Note: the PDK is modified. The flow below ran on IHP SG13G2 with a modified .lib file, in which the cells' delays, pin capacitances and power were randomly rescaled. The results are therefore not those of the original IHP SG13G2. The other PDK files (.lef, .gds, wire RC) are unchanged.

`config.mk`:
```
export PLATFORM = ihp-sg13g2
export DESIGN_NAME = doorbell_alert_ctrl
export DESIGN_NICKNAME = d
export VERILOG_FILES = /design/src/rtl/doorbell_pkg.sv /design/src/rtl/doorbell_chan_confirm.sv /design/src/rtl/doorbell_alert_ctrl.sv
export SDC_FILE = /design/constraint.sdc
export NUM_CORES = 1
export LEC_CHECK = 0
export BUFFER_PORTS_ARGS = -buffer_cell sg13g2_buf_2
export CAP_MARGIN = 20
export CORE_ASPECT_RATIO = 0.6
export CORE_MARGIN = 18
export CORE_UTILIZATION = 35
export CTS_CLUSTER_SIZE = 5
export DETAILED_ROUTE_END_ITERATION = 8
export LIB_FILES = /design/modified/sg13g2_stdcell_typ_1p20V_25C.lib
export PLACE_DENSITY = 0.65
export SLEW_MARGIN = 20
export SYNTH_ARGS = -nofsm -noshare
export SYNTH_HDL_FRONTEND = slang
export SYNTH_HIERARCHICAL = 1
export SYNTH_SLANG_ARGS = --single-unit
```
`constraint.sdc`:
```
create_clock -name clk -period 2 [get_ports clk]
set_input_delay 0.2 -clock clk [delete_from_list [all_inputs] [get_ports clk]]
set_output_delay 0.2 -clock clk [all_outputs]
set_load 0.01 [all_outputs]
```
`src/rtl/doorbell_pkg.sv`:
```
// Shared types and constants for the doorbell alert controller.
package doorbell_pkg;

  typedef enum logic [1:0] {
    ST_IDLE,
    ST_ALERT,
    ST_COOLDOWN
  } state_t;

  localparam int ALERT_CNT_W = 16;

  function automatic int max_int(input int a, input int b);
    return (a > b) ? a : b;
  endfunction

endpackage

```
`src/rtl/doorbell_chan_confirm.sv`:
```
// One confirmation channel: strict unsigned threshold compare (or raw hit in bypass
// mode) feeding a saturating consecutive-hit counter; o_det is high while saturated.
module doorbell_chan_confirm
  import doorbell_pkg::*;
#(
  parameter int DATA_W         = 8,
  parameter int CONFIRM_CYCLES = 4,
  parameter bit BYPASS         = 1'b0
) (
  input  logic              clk,
  input  logic              reset,
  input  logic [DATA_W-1:0] i_sample,
  input  logic [DATA_W-1:0] i_thr,
  input  logic              i_hit_en,
  output logic              o_det
);

  localparam int CNT_W = $clog2(CONFIRM_CYCLES + 1);
  localparam logic [CNT_W-1:0] CNT_SAT = CNT_W'(CONFIRM_CYCLES);

  logic             w_above;
  logic             w_hit;
  logic [CNT_W-1:0] r_cnt;

  assign w_above = (i_sample > i_thr);
  assign w_hit   = i_hit_en && (BYPASS || w_above);

  // confirm counter stage: any non-hit cycle restarts the run
  always_ff @(posedge clk) begin
    if (reset) begin
      r_cnt <= '0;
    end else if (!w_hit) begin
      r_cnt <= '0;
    end else if (r_cnt != CNT_SAT) begin
      r_cnt <= r_cnt + CNT_W'(1);
    end
  end

  assign o_det = (r_cnt == CNT_SAT);

endmodule

```
`src/rtl/doorbell_alert_ctrl.sv`:
```
// Doorbell alert controller: NUM_CH sensor channels plus button, confirmed, driving an
// IDLE/ALERT/COOLDOWN FSM. Define DOORBELL_CAMERA_GATE_EN to gate camera_active by state.
module doorbell_alert_ctrl
  import doorbell_pkg::*;
#(
  parameter int DATA_W          = 8,
  parameter int NUM_CH          = 2,
  parameter int CONFIRM_CYCLES  = 4,
  parameter int ALERT_CYCLES    = 1000,
  parameter int VIBE_HALF       = 50,
  parameter int COOLDOWN_CYCLES = 500
) (
  input  logic                     clk,
  input  logic                     reset,
  input  logic [NUM_CH*DATA_W-1:0] sample_in,
  input  logic [NUM_CH*DATA_W-1:0] thr_in,
  input  logic [NUM_CH-1:0]        ch_enable,
  input  logic                     button,
  output logic                     led,
  output logic                     vibration,
  output logic                     light_output,
  output logic                     camera_active,
  output logic [NUM_CH:0]          event_src,
  output logic [ALERT_CNT_W-1:0]   alert_count
);

  localparam int TMR_W = $clog2(max_int(ALERT_CYCLES, COOLDOWN_CYCLES) + 1);
  localparam int VIB_W = $clog2(VIBE_HALF + 1);
  localparam logic [TMR_W-1:0] ALERT_LOAD = TMR_W'(ALERT_CYCLES - 1);
  localparam logic [TMR_W-1:0] COOL_LOAD  = TMR_W'(COOLDOWN_CYCLES - 1);
  localparam logic [VIB_W-1:0] VIB_LAST   = VIB_W'(VIBE_HALF - 1);

  function automatic logic [ALERT_CNT_W-1:0] sat_inc(input logic [ALERT_CNT_W-1:0] v);
    return (v == '1) ? v : v + ALERT_CNT_W'(1);
  endfunction

  logic [NUM_CH:0] w_det;
  logic            w_trigger;

  // confirmation stage
  for (genvar g = 0; g < NUM_CH; g++) begin : g_ch
    doorbell_chan_confirm #(
      .DATA_W        (DATA_W),
      .CONFIRM_CYCLES(CONFIRM_CYCLES),
      .BYPASS        (1'b0)
    ) u_ch (
      .clk     (clk),
      .reset   (reset),
      .i_sample(sample_in[g*DATA_W +: DATA_W]),
      .i_thr   (thr_in[g*DATA_W +: DATA_W]),
      .i_hit_en(ch_enable[g]),
      .o_det   (w_det[g])
    );
  end

  doorbell_chan_confirm #(
    .DATA_W        (DATA_W),
    .CONFIRM_CYCLES(CONFIRM_CYCLES),
    .BYPASS        (1'b1)
  ) u_button (
    .clk     (clk),
    .reset   (reset),
    .i_sample('0),
    .i_thr   ('0),
    .i_hit_en(button),
    .o_det   (w_det[NUM_CH])
  );

  assign w_trigger = |w_det;

  state_t                 r_state, w_state_nxt;
  logic [TMR_W-1:0]       r_timer, w_timer_nxt;
  logic [VIB_W-1:0]       r_vib_ph, w_vib_ph_nxt;
  logic                   r_vib, w_vib_nxt;
  logic                   r_led, w_led_nxt;
  logic                   r_light;
  logic [NUM_CH:0]        r_evsrc, w_evsrc_nxt;
  logic [ALERT_CNT_W-1:0] r_alert_count, w_alert_count_nxt;

  // FSM next-state stage
  always_comb begin
    w_state_nxt       = r_state;
    w_timer_nxt       = r_timer;
    w_vib_ph_nxt      = r_vib_ph;
    w_vib_nxt         = r_vib;
    w_led_nxt         = r_led;
    w_evsrc_nxt       = r_evsrc;
    w_alert_count_nxt = r_alert_count;
    case (r_state)
      ST_IDLE: begin
        w_led_nxt = 1'b0;
        w_vib_nxt = 1'b0;
        if (w_trigger) begin
          w_state_nxt       = ST_ALERT;
          w_timer_nxt       = ALERT_LOAD;
          w_evsrc_nxt       = w_det;
          w_alert_count_nxt = sat_inc(r_alert_count);
          w_vib_nxt         = 1'b1;
          w_vib_ph_nxt      = '0;
          w_led_nxt         = 1'b1;
        end
      end
      ST_ALERT: begin
        w_led_nxt = 1'b1;
        if (r_vib_ph == VIB_LAST) begin
          w_vib_ph_nxt = '0;
          w_vib_nxt    = ~r_vib;
        end else begin
          w_vib_ph_nxt = r_vib_ph + VIB_W'(1);
        end
        // a trigger on the final cycle reloads instead of exiting
        if (w_trigger) begin
          w_timer_nxt = ALERT_LOAD;
          w_evsrc_nxt = r_evsrc | w_det;
        end else if (r_timer == '0) begin
          w_state_nxt  = ST_COOLDOWN;
          w_timer_nxt  = COOL_LOAD;
          w_led_nxt    = 1'b0;
          w_vib_nxt    = 1'b0;
          w_vib_ph_nxt = '0;
        end else begin
          w_timer_nxt = r_timer - TMR_W'(1);
        end
      end
      ST_COOLDOWN: begin
        w_led_nxt = 1'b0;
        w_vib_nxt = 1'b0;
        if (r_timer == '0) begin
          w_state_nxt = ST_IDLE;
        end else begin
          w_timer_nxt = r_timer - TMR_W'(1);
        end
      end
      default: begin
        w_state_nxt = ST_IDLE;
        w_led_nxt   = 1'b0;
        w_vib_nxt   = 1'b0;
      end
    endcase
  end

  // FSM register stage
  always_ff @(posedge clk) begin
    if (reset) begin
      r_state       <= ST_IDLE;
      r_timer       <= '0;
      r_vib_ph      <= '0;
      r_vib         <= 1'b0;
      r_led         <= 1'b0;
      r_light       <= 1'b1;
      r_evsrc       <= '0;
      r_alert_count <= '0;
    end else begin
      r_state       <= w_state_nxt;
      r_timer       <= w_timer_nxt;
      r_vib_ph      <= w_vib_ph_nxt;
      r_vib         <= w_vib_nxt;
      r_led         <= w_led_nxt;
      r_light       <= ~w_led_nxt;
      r_evsrc       <= w_evsrc_nxt;
      r_alert_count <= w_alert_count_nxt;
    end
  end

  assign led          = r_led;
  assign vibration    = r_vib;
  assign light_output = r_light;
  assign event_src    = r_evsrc;
  assign alert_count  = r_alert_count;

`ifdef DOORBELL_CAMERA_GATE_EN
  logic r_cam;

  always_ff @(posedge clk) begin
    if (reset) begin
      r_cam <= 1'b0;
    end else begin
      r_cam <= (w_state_nxt != ST_IDLE);
    end
  end

  assign camera_active = r_cam;
`else
  assign camera_active = 1'b1;
`endif

endmodule

```
`ihp-sg13g2_excerpts/config.mk`:
```
# Some lines of ihp-sg13g2/config.mk
# A value set with ?= is a default, which the design's own settings replace.
export DONT_USE_CELLS += \
sg13g2_lgcp_1 \
sg13g2_sighold \
sg13g2_slgcp_1 \
sg13g2_dfrbp_2
export IO_PLACER_V ?= Metal2
export IO_PLACER_H ?= Metal3
export MIN_ROUTING_LAYER    ?= Metal2
export MAX_ROUTING_LAYER    ?= Metal5
```
`ihp-sg13g2_excerpts/tech.lef`:
```
# Some lines of ihp-sg13g2/lef/sg13g2_tech.lef
LAYER Metal2
  TYPE ROUTING ;
  DIRECTION VERTICAL ;
  PITCH 0.48 ;
  WIDTH 0.20 ;
END Metal2
LAYER Metal3
  TYPE ROUTING ;
  DIRECTION HORIZONTAL ;
  PITCH 0.42 ;
  WIDTH 0.20 ;
END Metal3
LAYER Metal4
  TYPE ROUTING ;
  DIRECTION VERTICAL ;
  PITCH 0.48 ;
  WIDTH 0.20 ;
END Metal4
LAYER Metal5
  TYPE ROUTING ;
  DIRECTION HORIZONTAL ;
  PITCH 0.42 ;
  WIDTH 0.20 ;
END Metal5
# Some lines of ihp-sg13g2/lef/sg13g2_stdcell.lef
SITE CoreSite
  CLASS CORE ;
  SIZE 0.48 BY 3.78 ;
END CoreSite
```
`ihp-sg13g2_excerpts/setRC.tcl`:
```
# Some lines of ihp-sg13g2/setRC.tcl
# kohm/um and pF/um, for estimates until the routed wires are extracted.
set_layer_rc -layer Metal2 -resistance 2.53519E-03 -capacitance 1.69121E-04
set_layer_rc -layer Metal3 -resistance 1.54329E-03 -capacitance 1.82832E-04
set_layer_rc -layer Metal4 -resistance 6.31424E-04 -capacitance 1.66454E-04
set_layer_rc -layer Metal5 -resistance 6.84051E-04 -capacitance 8.57431E-05
set_wire_rc -signal -resistance 2.07259E-03 -capacitance 1.73072E-04
set_wire_rc -clock -resistance 2.48603E-03 -capacitance 1.44812E-04
```
`ihp-sg13g2_excerpts/modified/cells.lib`:
```
/* modified .lib (not the original values) */
/* Excerpt of the modified library that the flow read. It holds, for a selection of cell families,
   the type with the most instances after synthesis of run 1. Some cells of the worst setup path
   after synthesis of run 1 are included. Some of that path's arcs have their delay table, with only
   the index points near the path's slews and loads. Of an arc's conditions, only those that set its
   delay on the path are kept. Further tables are examples, with their first few index points only.
   Everything else is left out. */
/* /design/modified/sg13g2_stdcell_typ_1p20V_25C.lib (modified) */
library (sg13g2_stdcell_typ_1p20V_25C) {
  delay_model : table_lookup;
  capacitive_load_unit (1,pf);
  leakage_power_unit : "1pW";
  time_unit : "1ns";
  voltage_unit : "1V";
  nom_voltage : 1.2;
  power_lut_template (POWER_7x7ds1) {
    variable_1 : input_transition_time;
    variable_2 : total_output_net_capacitance;
  }
  lu_table_template (TIMING_DELAY_7x7ds1) {
    variable_1 : input_net_transition;
    variable_2 : total_output_net_capacitance;
  }
  power_lut_template (passive_POWER_7x1ds1) {
    variable_1 : input_transition_time;
  }
  cell (sg13g2_a21oi_1) {
    area : 9.072;
    cell_leakage_power : 77.8444;
    pin (Y) {
      direction : "output";
      function : "!((A1*A2)+B1)";
      max_capacitance : 0.3;
      timing () {
        related_pin : "A1";
        timing_sense : negative_unate;
        timing_type : combinational;
        cell_rise (TIMING_DELAY_7x7ds1) {
          index_1 ("0.0186, 0.0966, 0.174");
          index_2 ("0.001, 0.0234, 0.039");
          values ( \
            "0.041281, 0.157259, 0.236488", \
            "0.0639301, 0.185823, 0.265425", \
            "0.0763282, 0.209838, 0.290453" \
          );
        }
      }
    }
    pin (A1) {
      direction : "input";
      capacitance : 0.00331531;
      rise_capacitance : 0.00328451;
      fall_capacitance : 0.00334611;
    }
    pin (A2) {
      direction : "input";
      capacitance : 0.00335444;
      rise_capacitance : 0.0034054;
      fall_capacitance : 0.00330348;
    }
    pin (B1) {
      direction : "input";
      capacitance : 0.00316612;
      rise_capacitance : 0.00324368;
      fall_capacitance : 0.00308857;
    }
  }
  cell (sg13g2_and2_1) {
    area : 9.072;
    cell_leakage_power : 156.875;
    pin (X) {
      direction : "output";
      function : "(A*B)";
      max_capacitance : 0.3;
      timing () {
        related_pin : "A";
        timing_sense : positive_unate;
        timing_type : combinational;
        cell_rise (TIMING_DELAY_7x7ds1) {
          index_1 ("0.0186, 0.0966, 0.174");
          index_2 ("0.001, 0.0234, 0.039");
          values ( \
            "0.051712, 0.105364, 0.139452", \
            "0.07682, 0.131231, 0.16526", \
            "0.0932966, 0.148352, 0.182557" \
          );
        }
      }
    }
    pin (A) {
      direction : "input";
      capacitance : 0.0019832;
      rise_capacitance : 0.00198461;
      fall_capacitance : 0.00198178;
    }
    pin (B) {
      direction : "input";
      capacitance : 0.00197817;
      rise_capacitance : 0.00201981;
      fall_capacitance : 0.00193654;
    }
  }
  cell (sg13g2_buf_1) {
    area : 7.2576;
    cell_leakage_power : 82.7377;
    pin (X) {
      direction : "output";
      function : "A";
      max_capacitance : 0.3;
      timing () {
        related_pin : "A";
        timing_sense : positive_unate;
        timing_type : combinational;
        cell_fall (TIMING_DELAY_7x7ds1) {
          index_1 ("0.0186, 0.0966");
          index_2 ("0.001, 0.0234");
          values ( \
            "0.0495364, 0.101418", \
            "0.0803524, 0.133608" \
          );
        }
      }
    }
    pin (A) {
      direction : "input";
      capacitance : 0.00172018;
      rise_capacitance : 0.00174247;
      fall_capacitance : 0.00169788;
    }
  }
  cell (sg13g2_dfrbpq_1) {
    area : 48.9888;
    cell_leakage_power : 469.675;
    pin (Q) {
      direction : "output";
      function : "IQ";
      max_capacitance : 0.3;
      timing () {
        related_pin : "CLK";
        timing_sense : non_unate;
        timing_type : rising_edge;
        cell_fall (TIMING_DELAY_7x7ds1) {
          index_1 ("0.0186, 0.0966, 0.174");
          index_2 ("0.001, 0.0234");
          values ( \
            "0.143485, 0.19448", \
            "0.178461, 0.229573", \
            "0.201975, 0.25306" \
          );
        }
      }
    }
    pin (CLK) {
      direction : "input";
      capacitance : 0.00227114;
      rise_capacitance : 0.00243487;
      fall_capacitance : 0.00208012;
      internal_power () {
        rise_power (passive_POWER_7x1ds1) {
          index_1 ("0.0186, 0.0966, 0.174");
          values ( \
            "0.00806416, 0.00778216, 0.00780144" \
          );
        }
      }
    }
    pin (D) {
      direction : "input";
      capacitance : 0.00116409;
      rise_capacitance : 0.00115581;
      fall_capacitance : 0.00117237;
    }
    pin (RESET_B) {
      direction : "input";
      capacitance : 0.00417106;
      rise_capacitance : 0.0041792;
      fall_capacitance : 0.00416427;
    }
    ff (IQ,IQN) {
      clear : "RESET_B'";
      clocked_on : "CLK";
      next_state : "D";
    }
  }
  cell (sg13g2_inv_1) {
    area : 5.4432;
    cell_leakage_power : 35.2818;
    pin (Y) {
      direction : "output";
      function : "!(A)";
      max_capacitance : 0.3;
      timing () {
        related_pin : "A";
        timing_sense : negative_unate;
        timing_type : combinational;
        cell_rise (TIMING_DELAY_7x7ds1) {
          index_1 ("0.0186, 0.0966");
          index_2 ("0.001, 0.0234");
          values ( \
            "0.0220042, 0.0908397", \
            "0.0426217, 0.136296" \
          );
        }
      }
    }
    pin (A) {
      direction : "input";
      capacitance : 0.0029248;
      rise_capacitance : 0.00297758;
      fall_capacitance : 0.00287202;
    }
  }
  cell (sg13g2_mux2_1) {
    area : 18.144;
    cell_leakage_power : 135.486;
    pin (X) {
      direction : "output";
      function : "(!S*A0)+(S*A1)";
      max_capacitance : 0.3;
      timing () {
        related_pin : "A0";
        timing_sense : positive_unate;
        timing_type : combinational;
        cell_rise (TIMING_DELAY_7x7ds1) {
          index_1 ("0.0186, 0.0966, 0.174");
          index_2 ("0.001, 0.0234");
          values ( \
            "0.101091, 0.191455", \
            "0.146533, 0.237323", \
            "0.177456, 0.269389" \
          );
        }
      }
    }
    pin (A0) {
      direction : "input";
      capacitance : 0.00225225;
      rise_capacitance : 0.00228664;
      fall_capacitance : 0.00221784;
    }
    pin (A1) {
      direction : "input";
      capacitance : 0.00233653;
      rise_capacitance : 0.00237079;
      fall_capacitance : 0.00230228;
    }
    pin (S) {
      direction : "input";
      capacitance : 0.00409075;
      rise_capacitance : 0.00412824;
      fall_capacitance : 0.00405326;
    }
  }
  cell (sg13g2_nand2_1) {
    area : 7.2576;
    cell_leakage_power : 63.3716;
    pin (Y) {
      direction : "output";
      function : "!(A*B)";
      max_capacitance : 0.3;
    }
    pin (A) {
      direction : "input";
      capacitance : 0.00210673;
      rise_capacitance : 0.00213718;
      fall_capacitance : 0.00207628;
    }
    pin (B) {
      direction : "input";
      capacitance : 0.00217403;
      rise_capacitance : 0.0022601;
      fall_capacitance : 0.00208795;
    }
  }
  cell (sg13g2_nand4_1) {
    area : 10.8864;
    pin (Y) {
      direction : "output";
      function : "!(A*B*C*D)";
      max_capacitance : 0.3;
      timing () {
        related_pin : "A";
        timing_sense : negative_unate;
        timing_type : combinational;
        cell_fall (TIMING_DELAY_7x7ds1) {
          index_1 ("0.0186, 0.0966");
          index_2 ("0.001, 0.0234");
          values ( \
            "0.0451423, 0.186606", \
            "0.0657942, 0.212906" \
          );
        }
      }
    }
    pin (A) {
      direction : "input";
      capacitance : 0.00209585;
      rise_capacitance : 0.0021188;
      fall_capacitance : 0.00207289;
    }
    pin (B) {
      direction : "input";
      capacitance : 0.00219755;
      rise_capacitance : 0.0022681;
      fall_capacitance : 0.00212699;
    }
    pin (C) {
      direction : "input";
      capacitance : 0.00221122;
      rise_capacitance : 0.00229105;
      fall_capacitance : 0.0021314;
    }
    pin (D) {
      direction : "input";
      capacitance : 0.00218952;
      rise_capacitance : 0.00227853;
      fall_capacitance : 0.00210052;
    }
  }
  cell (sg13g2_nor2_1) {
    area : 7.2576;
    cell_leakage_power : 84.582;
    pin (Y) {
      direction : "output";
      function : "!(A+B)";
      max_capacitance : 0.3;
      internal_power () {
        related_pin : "B";
        rise_power (POWER_7x7ds1) {
          index_1 ("0.0186, 0.0966");
          index_2 ("0.001, 0.0234, 0.039");
          values ( \
            "0.00221144, 0.00262507, 0.00262755", \
            "0.00212886, 0.0023743, 0.00240947" \
          );
        }
      }
    }
    pin (A) {
      direction : "input";
      capacitance : 0.00294946;
      rise_capacitance : 0.00292181;
      fall_capacitance : 0.0029771;
    }
    pin (B) {
      direction : "input";
      capacitance : 0.00283149;
      rise_capacitance : 0.00290299;
      fall_capacitance : 0.00275998;
    }
  }
  cell (sg13g2_nor3_1) {
    area : 9.072;
    pin (Y) {
      direction : "output";
      function : "!(A+B+C)";
      max_capacitance : 0.3;
      timing () {
        related_pin : "B";
        timing_sense : negative_unate;
        timing_type : combinational;
        cell_rise (TIMING_DELAY_7x7ds1) {
          index_1 ("0.0186, 0.0966");
          index_2 ("0.001, 0.0234");
          values ( \
            "0.0806015, 0.305286", \
            "0.109026, 0.33775" \
          );
        }
      }
    }
    pin (A) {
      direction : "input";
      capacitance : 0.00292065;
      rise_capacitance : 0.00288103;
      fall_capacitance : 0.00296027;
    }
    pin (B) {
      direction : "input";
      capacitance : 0.00293159;
      rise_capacitance : 0.00292227;
      fall_capacitance : 0.00294092;
    }
    pin (C) {
      direction : "input";
      capacitance : 0.0028118;
      rise_capacitance : 0.00288689;
      fall_capacitance : 0.0027367;
    }
  }
  cell (sg13g2_o21ai_1) {
    area : 9.072;
    cell_leakage_power : 70.9184;
    pin (Y) {
      direction : "output";
      function : "!((A1+A2)*B1)";
      max_capacitance : 0.3;
      timing () {
        related_pin : "A1";
        timing_sense : negative_unate;
        timing_type : combinational;
        cell_rise (TIMING_DELAY_7x7ds1) {
          index_1 ("0.0186, 0.0966");
          index_2 ("0.001, 0.0234");
          values ( \
            "0.0574837, 0.192319", \
            "0.0819995, 0.220188" \
          );
        }
      }
    }
    pin (A1) {
      direction : "input";
      capacitance : 0.00340527;
      rise_capacitance : 0.00349882;
      fall_capacitance : 0.00331171;
    }
    pin (A2) {
      direction : "input";
      capacitance : 0.00337401;
      rise_capacitance : 0.00356282;
      fall_capacitance : 0.0031852;
    }
    pin (B1) {
      direction : "input";
      capacitance : 0.00324173;
      rise_capacitance : 0.00333262;
      fall_capacitance : 0.00315084;
    }
  }
  cell (sg13g2_or3_1) {
    area : 12.7008;
    cell_leakage_power : 71.9346;
    pin (X) {
      direction : "output";
      function : "(A+B+C)";
      max_capacitance : 0.3;
      timing () {
        related_pin : "A";
        timing_sense : positive_unate;
        timing_type : combinational;
        cell_rise (TIMING_DELAY_7x7ds1) {
          index_1 ("0.0966, 0.174, 0.3294");
          index_2 ("0.001, 0.0234");
          values ( \
            "0.123367, 0.202968", \
            "0.15589, 0.236768", \
            "0.203634, 0.287522" \
          );
        }
      }
    }
    pin (A) {
      direction : "input";
      capacitance : 0.00207538;
      rise_capacitance : 0.00208385;
      fall_capacitance : 0.00206693;
    }
    pin (B) {
      direction : "input";
      capacitance : 0.0020221;
      rise_capacitance : 0.0020515;
      fall_capacitance : 0.0019927;
    }
    pin (C) {
      direction : "input";
      capacitance : 0.00192246;
      rise_capacitance : 0.00199951;
      fall_capacitance : 0.00184542;
    }
  }
  cell (sg13g2_tiehi) {
    area : 7.2576;
    cell_leakage_power : 48.1949;
    pin (L_HI) {
      direction : "output";
      function : "1";
    }
  }
  cell (sg13g2_xnor2_1) {
    area : 14.5152;
    pin (Y) {
      direction : "output";
      function : "!(A^B)";
      max_capacitance : 0.3;
      timing () {
        related_pin : "B";
        timing_sense : positive_unate;
        timing_type : combinational;
        when : "A";
        cell_rise (TIMING_DELAY_7x7ds1) {
          index_1 ("0.174, 0.3294");
          index_2 ("0.001, 0.0234");
          values ( \
            "0.16305, 0.255811", \
            "0.203456, 0.299564" \
          );
        }
      }
    }
    pin (A) {
      direction : "input";
      capacitance : 0.00416012;
      rise_capacitance : 0.00418469;
      fall_capacitance : 0.00413556;
    }
    pin (B) {
      direction : "input";
      capacitance : 0.00376535;
      rise_capacitance : 0.00378111;
      fall_capacitance : 0.00374959;
    }
  }
  cell (sg13g2_xor2_1) {
    area : 14.5152;
    cell_leakage_power : 142.309;
    pin (X) {
      direction : "output";
      function : "(A^B)";
      max_capacitance : 0.3;
      internal_power () {
        related_pin : "B";
        rise_power (POWER_7x7ds1) {
          index_1 ("0.0186, 0.0966");
          index_2 ("0.001, 0.0234");
          values ( \
            "0.00556616, 0.00523819", \
            "0.0050203, 0.00497681" \
          );
        }
      }
    }
    pin (A) {
      direction : "input";
      capacitance : 0.0042515;
      rise_capacitance : 0.0043021;
      fall_capacitance : 0.00420089;
    }
    pin (B) {
      direction : "input";
      capacitance : 0.00380035;
      rise_capacitance : 0.00386041;
      fall_capacitance : 0.00374029;
    }
  }
}
```
(results with the modified .lib)
== Yosys cells after proc, flatten, opt, wreduce, memory -nomap -nowiden ==
Index checks and enable logic that the tools add are counted.
Word-level totals
  register bits: 49
  logic and storage cells: 83
  output and inout bits: 23
  bits of input ports: 37
Cells by class
  $lt $le $gt $ge: 2
  eq/ne operators: 16
  bitwise operators: 7
  reduce and logical (&&, ||, !) cells: 15
  multiplexer cells: 26
  $add $sub $neg: 6
Operators by type and width (count)
  $mux 10: 4
  $pmux 10 s3: 1
  $mux 6: 4
  $add 16x1->16 const B: 1
  $eq 16x16->1 const B: 1
  $gt 8x8->1: 2
  $ne 2x2->1 const B: 6
  $pmux 6 s2: 1
  $logic_not 10->1: 1
  $sub 10x1->10 const B: 1
  $add 3x1->3 const B: 3
  $eq 3x3->1 const B: 3
  $ne 3x3->1 const B: 3
  $reduce_and 3->1: 3
  $mux 2: 4
  $add 6x1->6 const B: 1
  $eq 6x6->1 const B: 1
  $mux 1: 6
  $mux 3: 2
  $not 1->1: 6
  $pmux 2 s3: 1
  $pmux 3 s2: 1
  $reduce_or 2->1: 3
  $pmux 1 s2: 2
  other kinds (10): 11

== Logic depth before layout (Yosys ltp) ==
Gate-level depths: netlist of run 1.
  depth after elaboration: 5
  depth in mapped cells: 8
  mapped depth without buffers: 7

== By module ==
The synthesis of run 1 kept the hierarchy.
Modules (own cells, without submodules)
  doorbell_alert_ctrl: area each 3806.4 um^2, seq. area each 1959.6 um^2, instances 1, cells each 238
  doorbell_chan_confirm at g_ch[0].u_ch ...: area each 627.8 um^2, seq. area each 147.0 um^2, instances 2, cells each 50
  doorbell_chan_confirm at u_button: area each 250.4 um^2, seq. area each 147.0 um^2, instances 1, cells each 14

== Least setup slack after synthesis of run 1 ==
No wires, ideal clock.
  kind: register to register
  from: register g_ch[1].u_ch.r_cnt[0]
  to: register r_alert_count[12], in the netlist alert_count[12]
  path buffers: 1
  cell stages (with the launch flop): 8
  library setup time: 116 ps
  data arrival time: 1163 ps
  data required time: 1884 ps
  setup slack: 722 ps
  clock period less this slack: 1278 ps
  path through: dfrbpq_1 -> nor3_1 -> or3_1 -> nand4_1 -> buf_1 -> nor4_1 -> xnor2_1 -> nor2_1
On the way
  cells in the longest elaborated chain, start to end: 3
Ends and longest elaborated chain
  start, declared: RTL line doorbell_chan_confirm.sv:23  | logic [CNT_W-1:0] r_cnt;
  start signal, assigned: RTL line doorbell_chan_confirm.sv:35  | r_cnt <= r_cnt + CNT_W'(1);
  $eq 3x3->1: RTL line doorbell_chan_confirm.sv:39  | assign o_det = (r_cnt == CNT_SAT);
  via w_det[1]: RTL line doorbell_alert_ctrl.sv:37  | logic [NUM_CH:0] w_det;
  $reduce_or 3->1: RTL line doorbell_alert_ctrl.sv:69  | assign w_trigger = |w_det;
  $reduce_and 3->1 (no source line)
  end signal, assigned: RTL line doorbell_alert_ctrl.sv:161  | r_alert_count <= w_alert_count_nxt;
  end, declared: RTL line doorbell_alert_ctrl.sv:78  | logic [ALERT_CNT_W-1:0] r_alert_count, w_alert_count_nxt;
The timed path passes the listed nets, and every way through them passes these cells.
A chain may end at the register's enable or synchronous reset.

== Final worst setup path of run 1 ==
  from: register g_ch[0].u_ch.r_cnt[0]
  to: register r_alert_count[12], in the netlist alert_count[12]
On the way
  cells in the longest elaborated chain, start to end: 3
Ends and longest elaborated chain (RTL line)
  start, declared: doorbell_chan_confirm.sv:23
  start signal, assigned: doorbell_chan_confirm.sv:35
  $eq 3x3->1: doorbell_chan_confirm.sv:39
  via w_det[0]: doorbell_alert_ctrl.sv:37
  $reduce_or 3->1: doorbell_alert_ctrl.sv:69
  $reduce_and 3->1 (no source line)
The timed path passes the listed nets, and every way through them passes these cells.

== The excerpt's cells in the synthesized netlist of run 1 ==
Cells by type
  dfrbpq_1: count 49, total area 2400.5 um^2
  nor2_1: count 46, total area 333.8 um^2
  nand2_1: count 27, total area 196.0 um^2
  inv_1: count 25, total area 136.1 um^2
  nor3_1: count 23, total area 208.7 um^2
  a21oi_1: count 21, total area 190.5 um^2
  o21ai_1: count 18, total area 163.3 um^2
  xor2_1: count 17, total area 246.8 um^2
  xnor2_1: count 15, total area 217.7 um^2
  buf_1: count 8, total area 58.1 um^2
  and2_1: count 5, total area 45.4 um^2
  tiehi: count 4, total area 29.0 um^2
  or3_1: count 3, total area 38.1 um^2
  nand4_1: count 3, total area 32.7 um^2
  mux2_1: count 1, total area 18.1 um^2
  types not in the excerpt (20): count 87, total area 997.7 um^2
  all cells: count 352, total area 5312.4 um^2

== Slew, load and delay along the worst setup path after synthesis of run 1 ==
No wires, ideal clock.
Launch
  kind: register to register
  launch clock arrival: 0.0000 ns
Arc by arc
  dfrbpq_1: pins CLK -> Q, transitions rise -> fall, input slew 0.0000 ns, load capacitance 0.0118 pF, arc delay 0.1596 ns
  nor3_1: pins B -> Y, transitions fall -> rise, input slew 0.0421 ns, load capacitance 0.0142 pF, arc delay 0.2226 ns
  or3_1: pins A -> X, transitions rise -> rise, input slew 0.2417 ns, load capacitance 0.0085 pF, arc delay 0.2043 ns
  nand4_1: pins A -> Y, transitions rise -> fall, input slew 0.0606 ns, load capacitance 0.0017 pF, arc delay 0.0608 ns
  buf_1: pins A -> X, transitions fall -> fall, input slew 0.0537 ns, load capacitance 0.0207 pF, arc delay 0.1096 ns
  nor4_1: pins D -> Y, transitions fall -> rise, input slew 0.0680 ns, load capacitance 0.0067 pF, arc delay 0.1758 ns
  xnor2_1: pins B -> Y, transitions rise -> rise, input slew 0.1997 ns, load capacitance 0.0029 pF, arc delay 0.1776 ns
  nor2_1: pins B -> Y, transitions rise -> fall, input slew 0.1131 ns, load capacitance 0.0012 pF, arc delay 0.0523 ns
At the end point
  data arrival time: 1.1626 ns
  data required time: 1.8842 ns
  setup slack: 0.7216 ns

(results with the modified .lib)
==> flow_results.xml, run 1 <==
<?xml version="1.0" encoding="UTF-8"?>
<metrics>
  <group name="run_status">
    <metric name="outcome" unit="">completed</metric>
  </group>
  <group name="floorplanning">
    <metric name="fp.dieArea" unit="um2">25610</metric>
    <metric name="rows" unit="">24</metric>
    <metric name="start_util" unit="%">36.92</metric>
    <metric name="fp.dieW" unit="um">194.9</metric>
    <metric name="nWellTaps" unit="">0</metric>
    <metric name="die_y" unit="um">131.4</metric>
    <metric name="coreArea" unit="um2">14370</metric>
    <metric name="io_pins" unit="">60</metric>
  </group>
  <group name="clock_tree">
    <metric name="htree_levels" unit="">3</metric>
    <metric name="path_clk_slew" unit="ps">30</metric>
    <metric name="clk_buf_depth" unit="">2</metric>
    <metric name="tritoncts" unit="">done</metric>
    <metric name="ctsRootBufferMaster" unit="">sg13g2_buf_8</metric>
    <metric name="ctsHoldBuffers" unit="">0</metric>
    <metric name="post_cts_resized" unit="">0</metric>
    <metric name="cts_made_buffers" unit="">9</metric>
    <metric name="cts_sinks" unit="">49</metric>
    <metric name="cts_setup_buffers" unit="">0</metric>
    <metric name="insertion_delay" unit="ps">150</metric>
  </group>
  <group name="timing">
    <metric name="postLayoutSetupSlackWorst" unit="ps">390.2</metric>
    <metric name="fin_crit_period" unit="ps">1610</metric>
    <metric name="fanout_violations" unit="">0</metric>
    <metric name="timing.setup.tns" unit="ps">0</metric>
    <metric name="fin_hold_ws" unit="ps">223.1</metric>
    <metric name="min_period_over_period" unit="%">80.49</metric>
    <metric name="finalHoldViolations" unit="">0</metric>
    <metric name="worst_slew_pin_slew" unit="ps">368.1</metric>
    <metric name="max_freq" unit="MHz">621.2</metric>
    <metric name="finClkSkew" unit="ps">2.956</metric>
    <metric name="rsz0062_at_grt" unit="">no</metric>
    <metric name="report.final.slew_viol_count" unit="">0</metric>
    <metric name="timing.final.setup_violations" unit="">0</metric>
    <metric name="worst_slew_slack_as_a_fraction_of_its_limit" unit="%">85.32</metric>
  </group>
  <group name="global_routing">
    <metric name="grt_start_max_net_pins" unit="">9</metric>
    <metric name="first_global_vias" unit="">2615</metric>
    <metric name="antenna_found_initial" unit="">0</metric>
    <metric name="overflow" unit="">0</metric>
    <metric name="global_router_s_overall_resource_usage" unit="%">5.016</metric>
    <metric name="grt_pass1_wl" unit="mm">15.06</metric>
  </group>
  <group name="setup_path">
    <metric name="r2r_start" unit="">g_ch[0].u_ch/r_cnt[0]$_SDFFE_PP0P_</metric>
    <metric name="worstPathArrival" unit="ps">1650</metric>
    <metric name="worst_setup_sp_type" unit="">flop</metric>
    <metric name="criticalPathCategory" unit="">flop to flop</metric>
    <metric name="critical_path_required" unit="ps">2040</metric>
    <metric name="setup.reg_to_reg.worst_slack" unit="ps">390</metric>
    <metric name="critPathMaxFanout" unit="">8</metric>
    <metric name="cp-end-kind" unit="">flop</metric>
    <metric name="r2r_end" unit="">alert_count[12]$_SDFFE_PP0P_</metric>
    <metric name="ff2ff_path_depth" unit="">6</metric>
  </group>
  <group name="synth">
    <metric name="total_number_of_yosys_warnings" unit="">6</metric>
    <metric name="cell_count_after_synthesis" unit="">351</metric>
    <metric name="post_synthesis_cell_area" unit="um2">5305</metric>
    <metric name="synthesis.area_per_instance" unit="um2">15.11</metric>
  </group>
  <group name="placement">
    <metric name="dp_slack" unit="ps">399.0</metric>
    <metric name="count_of_port_buffers_added_during_placement" unit="">58</metric>
    <metric name="detailedPlacementHpwl" unit="mm">7.803</metric>
    <metric name="place_congestion" unit="">0.4806</metric>
  </group>
  <group name="final_layout">
    <metric name="nNetsFinal" unit="">503</metric>
    <metric name="fillerInstances" unit="">893</metric>
    <metric name="share_of_post_route_cells_with_drive_strength_above_1" unit="%">19.11</metric>
    <metric name="diodes" unit="">0</metric>
    <metric name="fin_util" unit="%">44.81</metric>
    <metric name="syn_to_final_growth" unit="%">21.37</metric>
  </group>
  <group name="routing">
    <metric name="detailedRoute.firstIterationViolations" unit="">78</metric>
    <metric name="drt_pre_antenna_iters" unit="">4</metric>
    <metric name="wl_per_cell" unit="um">20.12</metric>
    <metric name="wl_metal4" unit="um">149</metric>
    <metric name="dr_total_vias" unit="">2552</metric>
    <metric name="detail_route.wirelength.metal2" unit="mm">4.971</metric>
    <metric name="final_antenna_net_count" unit="">0</metric>
    <metric name="routed_via_density" unit="">5.418</metric>
    <metric name="metal3_routed_wl" unit="mm">4.355</metric>
    <metric name="routed_wl" unit="mm">9.476</metric>
    <metric name="remaining_drc_errors" unit="">0</metric>
  </group>
  <group name="pwr">
    <metric name="switching_share" unit="%">17.32</metric>
    <metric name="worst_ir_drop_vdd" unit="mV">8.258</metric>
    <metric name="share_of_total_power_in_combinational_logic" unit="%">6.9</metric>
    <metric name="power_switching" unit="uW">278.9</metric>
    <metric name="leakagePower" unit="uW">0.4324</metric>
    <metric name="p_seq_share" unit="%">60.6</metric>
    <metric name="share_of_total_power_in_the_clock_network" unit="%">32.5</metric>
    <metric name="internal_power" unit="uW">1331</metric>
    <metric name="power_per_cell_area" unit="nW/um2">250.1</metric>
  </group>
  <group name="worst_hold_path">
    <metric name="hold_path_end" unit="">r_vib_ph[0]$_SDFFE_PP0P_</metric>
    <metric name="holdPathStages" unit="">2</metric>
    <metric name="holdCritPathClass" unit="">input pin to flop</metric>
    <metric name="timing.hold.worst.start" unit="">reset</metric>
  </group>
  <group name="flow_run">
    <metric name="drv.max_cap_violation_count" unit="">0</metric>
  </group>
</metrics>
## worst max-delay path by stage
stage,cells after the start,startpoint,end
after floorplan,7,g_ch[1].u_ch/r_cnt[0]$_SDFFE_PP0P_,alert_count[12]$_SDFFE_PP0P_
after global placement,7,g_ch[0].u_ch/r_cnt[2]$_SDFFE_PP0P_,alert_count[12]$_SDFFE_PP0P_
after detailed placement,6,g_ch[0].u_ch/r_cnt[0]$_SDFFE_PP0P_,alert_count[12]$_SDFFE_PP0P_
after CTS,6,g_ch[0].u_ch/r_cnt[0]$_SDFFE_PP0P_,alert_count[12]$_SDFFE_PP0P_
after global routing,6,g_ch[0].u_ch/r_cnt[0]$_SDFFE_PP0P_,alert_count[12]$_SDFFE_PP0P_
final,6,g_ch[0].u_ch/r_cnt[0]$_SDFFE_PP0P_,alert_count[12]$_SDFFE_PP0P_
## cell type report
| cell class | instances | area, um2 | share of cell area [%] |
|---|---|---|---|
| multi-input combinational | 263 | 2665 | 41.39 |
| sequential | 49 | 2400 | 37.28 |
| timing repair buffer | 67 | 591.5 | 9.186 |
| tie | 50 | 362.9 | 5.635 |
| clock buffer | 16 | 275.8 | 4.283 |
| inverter | 26 | 143.3 | 2.226 |
## worst max-delay path: stages (launching register included)
cell and delay [ps]:
sg13g2_dfrbpq_1 180, sg13g2_nor3_1 300, sg13g2_or3_1 250, sg13g2_nand4_1 250, sg13g2_nor4_1 260, sg13g2_xnor2_1 200
sg13g2_nor2_1 60
## power groups by stage
stage | sequential [uW] | combinational (uW) | clock, uW
3_5_place_dp | 984 | 109 | 0
5_1_grt | 976 | 124 | 580
4_1_cts | 976 | 110 | 543
3_3_place_gp | 984 | 108 | 0
6_report | 976 | 112 | 523
2_1_floorplan | 983 | 71.4 | 0
## layout by cell type (no fill, tap or decap), types with 2 or more instances in the layout
cell / instances
sg13g2_nand3_1: 9
sg13g2_nand3b_1: 2
sg13g2_buf_2: 65
sg13g2_nor3_1: 23
sg13g2_inv_1: 25
sg13g2_xnor2_1: 15
sg13g2_nor3_2: 2
sg13g2_nand2_1: 27
sg13g2_a21o_1: 6
sg13g2_nand4_1: 3
sg13g2_nor4_2: 6
sg13g2_or2_1: 2
sg13g2_xor2_1: 17
sg13g2_nor2b_2: 4
sg13g2_o21ai_1: 18
sg13g2_a221oi_1: 5
sg13g2_buf_8: 9
sg13g2_nor2_1: 46
sg13g2_nor4_1: 13
sg13g2_nor2b_1: 19
sg13g2_tiehi: 50
sg13g2_dfrbpq_1: 49
sg13g2_a22oi_1: 5
sg13g2_a21oi_1: 21
sg13g2_or3_1: 3
sg13g2_buf_1: 9
sg13g2_nand2b_1: 6
sg13g2_and2_1: 5
## layer usage
metal | track usage (%) | share of wire [%]
Metal2 | 11.83 | 52
Metal3 | 8.606 | 46
Metal4 | 0 | 1.6
Metal5 | 0 | 0
## sequential cells by signal (all words and copies together) (netlist names)
name / cells
r_timer: 10
event_src: 3
g_ch.u_ch/r_cnt: 6
led: 1
light_output: 1
vibration: 1
alert_count: 16
r_state: 2
u_button/r_cnt: 3
r_vib_ph: 6
## through the flow
stage | instances | total power [uW] | area, um2
final | 471 | 1610 | 6439
after global routing | 471 | 1679 | 6439
after CTS | 471 | 1628 | 6439
after detailed placement | 455 | 1093 | 6164
after global placement | 455 | 1091 | 6164
after floorplan | 397 | 1055 | 5639
Note: power is estimated with default switching activity, not from simulation.
==> inputs of run 2 (changes only) <==
- clock period: 2 -> 1.5 ns (I/O delays scaled with it)
(results with the modified .lib)
==> flow_results.xml, run 2 (synthesized netlist as in run 1, its figures left out) <==
<?xml version="1.0" encoding="UTF-8"?>
<metrics>
  <group name="timing">
    <metric name="min_period_over_period" unit="%">89.77</metric>
    <metric name="fin_crit_period" unit="ps">1347</metric>
    <metric name="worst_slew_pin_slew" unit="ps">416.8</metric>
    <metric name="finClkSkew" unit="ps">2.635</metric>
    <metric name="finalHoldViolations" unit="">0</metric>
    <metric name="max_freq" unit="MHz">742.6</metric>
    <metric name="timing.final.setup_violations" unit="">0</metric>
    <metric name="rsz0062_at_grt" unit="">no</metric>
    <metric name="fanout_violations" unit="">0</metric>
    <metric name="timing.setup.tns" unit="ps">0</metric>
    <metric name="worst_slew_slack_as_a_fraction_of_its_limit" unit="%">83.38</metric>
    <metric name="report.final.slew_viol_count" unit="">0</metric>
    <metric name="fin_hold_ws" unit="ps">151.6</metric>
  </group>
  <group name="pwr">
    <metric name="worst_ir_drop_vdd" unit="mV">5.128</metric>
    <metric name="leakagePower" unit="uW">0.4282</metric>
    <metric name="power_per_cell_area" unit="nW/um2">330.8</metric>
  </group>
  <group name="worst_hold_path">
    <metric name="holdCritPathClass" unit="">input pin to flop</metric>
    <metric name="holdPathStages" unit="">2</metric>
  </group>
  <group name="setup_path">
    <metric name="ff2ff_path_depth" unit="">7</metric>
    <metric name="worstPathCellList" unit="">nor3_1 &gt; or3_1 &gt; nand4_1 &gt; buf_2 &gt; nor4_1 &gt; xnor2_1 &gt; nor2_1</metric>
    <metric name="crit_slowest_cell" unit="">sg13g2_nor4_1</metric>
    <metric name="critPathBufInv" unit="">1</metric>
    <metric name="worstPathArrival" unit="ps">1390</metric>
    <metric name="max_stage_delay" unit="ps">200</metric>
    <metric name="cp-end-kind" unit="">flop</metric>
    <metric name="worst_setup_sp_type" unit="">flop</metric>
    <metric name="critical-path-top-delay-family" unit="">simple AND/OR/NAND/NOR gates</metric>
    <metric name="crit_cells" unit="">7</metric>
    <metric name="setup.reg_to_reg.worst_slack" unit="ps">150</metric>
    <metric name="critical_path_required" unit="ps">1540</metric>
    <metric name="critPathMaxFanout" unit="">4</metric>
    <metric name="criticalPathCategory" unit="">flop to flop</metric>
  </group>
  <group name="clock_tree">
    <metric name="cts_made_buffers" unit="">9</metric>
    <metric name="ctsRootBufferMaster" unit="">sg13g2_buf_8</metric>
    <metric name="tritoncts" unit="">done</metric>
    <metric name="insertion_delay" unit="ps">150</metric>
    <metric name="clk_buf_depth" unit="">2</metric>
    <metric name="htree_levels" unit="">3</metric>
    <metric name="cts_sinks" unit="">49</metric>
    <metric name="path_clk_slew" unit="ps">30</metric>
  </group>
  <group name="flow_run">
    <metric name="drv.max_cap_violation_count" unit="">0</metric>
  </group>
  <group name="global_routing">
    <metric name="grt_pass1_wl" unit="mm">15.75</metric>
    <metric name="grt_start_max_net_pins" unit="">9</metric>
    <metric name="first_global_vias" unit="">2708</metric>
    <metric name="global_router_s_overall_resource_usage" unit="%">5.228</metric>
    <metric name="overflow" unit="">0</metric>
    <metric name="antenna_found_initial" unit="">0</metric>
  </group>
  <group name="routing">
    <metric name="wl_metal4" unit="um">100</metric>
    <metric name="wl_per_cell" unit="um">20.63</metric>
    <metric name="final_antenna_net_count" unit="">0</metric>
    <metric name="dr_total_vias" unit="">2548</metric>
    <metric name="topRoutingLayerUsed" unit="">Metal5</metric>
    <metric name="routed_wl" unit="mm">9.903</metric>
    <metric name="routed_via_density" unit="">5.308</metric>
    <metric name="remaining_drc_errors" unit="">0</metric>
    <metric name="drt_pre_antenna_iters" unit="">4</metric>
    <metric name="detailedRoute.firstIterationViolations" unit="">110</metric>
    <metric name="detail_route.wirelength.metal2" unit="mm">5.348</metric>
    <metric name="metal3_routed_wl" unit="mm">4.448</metric>
  </group>
  <group name="floorplanning">
    <metric name="io_pins" unit="">60</metric>
    <metric name="fp.dieW" unit="um">194.9</metric>
    <metric name="die_y" unit="um">131.4</metric>
    <metric name="start_util" unit="%">36.92</metric>
    <metric name="nWellTaps" unit="">0</metric>
    <metric name="coreArea" unit="um2">14370</metric>
    <metric name="rows" unit="">24</metric>
    <metric name="fp.dieArea" unit="um2">25610</metric>
  </group>
  <group name="final_layout">
    <metric name="register_area" unit="um2">2400</metric>
    <metric name="fin_cells" unit="">480</metric>
    <metric name="area_occupied_by_multi_input_gates" unit="um2">2687</metric>
    <metric name="mostFrequentLayoutCell" unit="">sg13g2_buf_2</metric>
    <metric name="syn_to_final_growth" unit="%">23.05</metric>
    <metric name="diodes" unit="">0</metric>
    <metric name="fillerInstances" unit="">889</metric>
    <metric name="largest_register_ff_count" unit="">16</metric>
    <metric name="nNetsFinal" unit="">512</metric>
    <metric name="share_of_post_route_cells_with_drive_strength_above_1" unit="%">19.58</metric>
    <metric name="most-common-layout-cells" unit="">66 x sg13g2_buf_2, 50 x sg13g2_tiehi, 49 x sg13g2_dfrbpq_1</metric>
  </group>
  <group name="placement">
    <metric name="place_congestion" unit="">0.4822</metric>
    <metric name="place.detailed.instances" unit="">461</metric>
    <metric name="count_of_port_buffers_added_during_placement" unit="">58</metric>
    <metric name="detailedPlacementHpwl" unit="mm">8.165</metric>
  </group>
  <group name="run_status">
    <metric name="outcome" unit="">completed</metric>
  </group>
</metrics>
-- run 2: cell type report --
type | instances | share of cell area [%]
tie cells | 50 | 5.559
multi-input cells | 263 | 41.16
flip-flops and latches | 49 | 36.77
clock buffers | 16 | 4.225
repair buffers | 76 | 10.09
inverters | 26 | 2.196
-- run 2: what timing repair did --
action	in CTS	in global routing
hold buffers	0	0
endpoints found under the setup margin	0	16
gates resized for setup	0	3
setup buffers	0	3
-- run 2: final timing paths --
| path | startpoint | endpoint |
|---|---|---|
| worst max-delay path | u_button/r_cnt[0]$_SDFFE_PP0P_ | alert_count[12]$_SDFFE_PP0P_ |
| worst min-delay path | reset | r_vib_ph[0]$_SDFFE_PP0P_ |
| worst max register to register | u_button/r_cnt[0]$_SDFFE_PP0P_ | alert_count[12]$_SDFFE_PP0P_ |
| worst min register to register | alert_count[15]$_SDFFE_PP0P_ | alert_count[15]$_SDFFE_PP0P_ |
-- run 2: worst reg2reg max path, delay by kind of cell (launching register included) --
| kind | cells | stage delay, ps |
|---|---|---|
| xor+xnor | 1 | 190 |
| flops | 1 | 180 |
| buf+inv | 1 | 100 |
| simple gates | 5 | 760 |
-- run 2: stage by stage --
step / total power [uW] / utilization (%) / cell area (um2) / setup WS [ps]
6_report: 2160 / 45.43 / 6528 / 153.5
4_1_cts: 2181 / 45.11 / 6483 / 37.04
2_1_floorplan: 1406 / - / 5639 / 221.6
3_5_place_dp: 1460 / 43.19 / 6207 / 48.40
5_1_grt: 2253 / 45.43 / 6528 / 30.39
3_3_place_gp: 1455 / 43.19 / 6207 / 102.3
-- run 2: metal layers --
metal | global-route usage (%) | vias up
Metal5 | 0 | -
Metal4 | 0 | 2
Metal3 | 9.296 | 36
Metal2 | 11.90 | 1080
Metal1 | - | 1430
-- run 2: report_power, final --
part | total, uW | internal [uW] | switching, uW
sequential | 1300 | 1300 | 5.07
clock | 708 | 413 | 294
combinational | 150 | 65.0 | 85.0
total | 2160 | 1770 | 384
==> inputs of run 3 (changes only) <==
- CTS_BUF_LIST: unset -> sg13g2_buf_4
(results with the modified .lib)
==> flow_results.xml, run 3 (synthesized netlist as in run 1, its figures left out) <==
<?xml version="1.0" encoding="UTF-8"?>
<metrics>
  <group name="final_layout">
    <metric name="largest_register_ff_count" unit="">16</metric>
    <metric name="diodes" unit="">0</metric>
    <metric name="fin_cells" unit="">479</metric>
    <metric name="syn_to_final_growth" unit="%">22.09</metric>
    <metric name="mostFrequentLayoutCell" unit="">sg13g2_buf_2</metric>
    <metric name="share_of_post_route_cells_with_drive_strength_above_1" unit="%">19.62</metric>
    <metric name="most-common-layout-cells" unit="">59 x sg13g2_buf_2, 50 x sg13g2_tiehi, 49 x sg13g2_dfrbpq_1</metric>
    <metric name="fillerInstances" unit="">895</metric>
    <metric name="register_area" unit="um2">2400</metric>
    <metric name="area_occupied_by_multi_input_gates" unit="um2">2687</metric>
    <metric name="nNetsFinal" unit="">511</metric>
  </group>
  <group name="pwr">
    <metric name="p_seq_share" unit="%">64.1</metric>
    <metric name="share_of_total_power_in_combinational_logic" unit="%">7.4</metric>
    <metric name="internal_power" unit="uW">1658</metric>
    <metric name="leakagePower" unit="uW">0.4289</metric>
    <metric name="worst_ir_drop_vdd" unit="mV">2.818</metric>
    <metric name="total_power" unit="uW">2021</metric>
    <metric name="power_switching" unit="uW">362.4</metric>
    <metric name="switching_share" unit="%">17.93</metric>
    <metric name="share_of_total_power_in_the_clock_network" unit="%">28.4</metric>
    <metric name="power_per_cell_area" unit="nW/um2">312.0</metric>
  </group>
  <group name="clock_tree">
    <metric name="tritoncts" unit="">done</metric>
    <metric name="ctsRootBufferMaster" unit="">sg13g2_buf_4</metric>
    <metric name="htree_levels" unit="">3</metric>
    <metric name="path_clk_slew" unit="ps">50</metric>
    <metric name="cts_made_buffers" unit="">9</metric>
    <metric name="cts_sinks" unit="">49</metric>
    <metric name="insertion_delay" unit="ps">210</metric>
    <metric name="clk_buf_depth" unit="">2</metric>
  </group>
  <group name="placement">
    <metric name="place.detailed.instances" unit="">461</metric>
    <metric name="count_of_port_buffers_added_during_placement" unit="">58</metric>
    <metric name="dp_slack" unit="ps">48.40</metric>
    <metric name="place_congestion" unit="">0.4822</metric>
    <metric name="detailedPlacementHpwl" unit="mm">8.165</metric>
  </group>
  <group name="floorplanning">
    <metric name="start_util" unit="%">36.92</metric>
    <metric name="fp.dieArea" unit="um2">25610</metric>
    <metric name="nWellTaps" unit="">0</metric>
    <metric name="die_y" unit="um">131.4</metric>
    <metric name="coreArea" unit="um2">14370</metric>
    <metric name="fp.dieW" unit="um">194.9</metric>
    <metric name="io_pins" unit="">60</metric>
    <metric name="rows" unit="">24</metric>
  </group>
  <group name="timing">
    <metric name="finClkSkew" unit="ps">5.706</metric>
    <metric name="timing.setup.tns" unit="ps">0</metric>
    <metric name="worst_slew_slack_as_a_fraction_of_its_limit" unit="%">83.15</metric>
    <metric name="worst_slew_pin_slew" unit="ps">422.4</metric>
    <metric name="report.final.slew_viol_count" unit="">0</metric>
    <metric name="postLayoutSetupSlackWorst" unit="ps">123.1</metric>
    <metric name="max_freq" unit="MHz">726.3</metric>
    <metric name="rsz0062_at_grt" unit="">no</metric>
    <metric name="finalHoldViolations" unit="">0</metric>
    <metric name="fanout_violations" unit="">0</metric>
    <metric name="fin_crit_period" unit="ps">1377</metric>
    <metric name="timing.final.setup_violations" unit="">0</metric>
    <metric name="min_period_over_period" unit="%">91.79</metric>
  </group>
  <group name="setup_path">
    <metric name="worstPathArrival" unit="ps">1480</metric>
    <metric name="critical_path_required" unit="ps">1600</metric>
    <metric name="crit_slowest_cell" unit="">sg13g2_or3_1</metric>
    <metric name="criticalPathCategory" unit="">flop to flop</metric>
    <metric name="critPathMaxFanout" unit="">5</metric>
    <metric name="max_stage_delay" unit="ps">220</metric>
    <metric name="worst_setup_path_endpoint" unit="">alert_count[3]$_SDFFE_PP0P_</metric>
    <metric name="cp-end-kind" unit="">flop</metric>
    <metric name="worst_setup_path_startpoint" unit="">u_button/r_cnt[1]$_SDFFE_PP0P_</metric>
    <metric name="ff2ff_path_depth" unit="">7</metric>
    <metric name="worst_setup_sp_type" unit="">flop</metric>
    <metric name="r2r_start" unit="">u_button/r_cnt[1]$_SDFFE_PP0P_</metric>
    <metric name="r2r_end" unit="">alert_count[3]$_SDFFE_PP0P_</metric>
    <metric name="worstPathCellList" unit="">nor3_1 &gt; or3_1 &gt; buf_1 &gt; nand2_1 &gt; a21oi_2 &gt; nand4_1 &gt; mux2_1</metric>
    <metric name="setup.reg_to_reg.worst_slack" unit="ps">120</metric>
  </group>
  <group name="flow_run">
    <metric name="drv.max_cap_violation_count" unit="">0</metric>
  </group>
  <group name="routing">
    <metric name="detailedRoute.firstIterationViolations" unit="">84</metric>
    <metric name="wl_per_cell" unit="um">20.71</metric>
    <metric name="drt_pre_antenna_iters" unit="">4</metric>
    <metric name="routed_via_density" unit="">5.263</metric>
    <metric name="dr_total_vias" unit="">2521</metric>
    <metric name="remaining_drc_errors" unit="">0</metric>
    <metric name="final_antenna_net_count" unit="">0</metric>
    <metric name="routed_wl" unit="mm">9.920</metric>
  </group>
  <group name="global_routing">
    <metric name="grt_start_max_net_pins" unit="">9</metric>
    <metric name="overflow" unit="">0</metric>
    <metric name="first_global_vias" unit="">2707</metric>
    <metric name="grt_pass1_wl" unit="mm">15.73</metric>
    <metric name="global_router_s_overall_resource_usage" unit="%">5.228</metric>
    <metric name="antenna_found_initial" unit="">0</metric>
  </group>
  <group name="worst_hold_path">
    <metric name="holdCritPathClass" unit="">input pin to flop</metric>
    <metric name="holdPathStages" unit="">2</metric>
  </group>
  <group name="run_status">
    <metric name="outcome" unit="">completed</metric>
  </group>
</metrics>
-- run 3: cell types whose count changed in the layout (fill, tap and decap cells not counted), sizes merged --
cell,previous run,this run
buf,92,91
-- run 3: cell type report --
type	instances	area share [%]
inverters	26	2.213
repair buffers	75	10.06
tie cells	50	5.602
multi-input cells	263	41.48
clock buffers	16	3.585
flip-flops and latches	49	37.06
-- run 3: what timing repair did --
action | 4_1_cts | 5_1_grt
setup endpoints to repair | 0 | 16
hold buffers | 0 | 0
resized for setup | 0 | 3
setup buffers | 0 | 2
-- run 3: layer usage --
metal	part of all wire, %	wire length [um]	vias to the layer above	global-route usage (%)
Metal1	-	-	1430	-
Metal2	55	5418	1065	11.96
Metal3	45	4440	26	9.256
Metal4	0.63	62	0	0
Metal5	0	0	-	0
-- run 3: how the worst min path moves through the flow --
stage / startpoint / end / slack [ps]
global route: reset / r_vib_ph[0]$_SDFFE_PP0P_ / 80
floorplan: button / u_button/r_cnt[0]$_SDFFE_PP0P_ / 250
detailed placement: event_src[1]$_SDFFE_PP0P_ / event_src[1]$_SDFFE_PP0P_ / 280
global placement: alert_count[15]$_SDFFE_PP0P_ / alert_count[15]$_SDFFE_PP0P_ / 270
CTS: reset / r_vib_ph[0]$_SDFFE_PP0P_ / 90
finish: reset / r_vib_ph[0]$_SDFFE_PP0P_ / 90
-- run 3: power by group through the flow --
stage | sequential (uW) | combinational (uW) | clock, uW
2_1_floorplan | 1310 | 95.2 | 0
6_report | 1300 | 150 | 575
3_5_place_dp | 1310 | 148 | 0
3_3_place_gp | 1310 | 144 | 0
4_1_cts | 1300 | 148 | 597
5_1_grt | 1290 | 168 | 644
-- run 3: worst max-delay path, delay by kind of cell, from the launching register on --
kind | cells | cell delay (ps)
AO/OA/AOI/OAI | 1 | 140
buffers and inverters | 1 | 80
multiplexers | 1 | 190
flip-flops | 1 | 200
AND/OR/NAND/NOR | 4 | 660
-- run 3: through the flow --
stage	hold slack [ps]	utilization [%]	instance area [um2]
finish	90.42	45.08	6477
global route	76.51	45.08	6477
CTS	85.94	44.81	6439
detailed placement	276.7	43.19	6207
global placement	272.7	43.19	6207
floorplan	251.4	-	5639
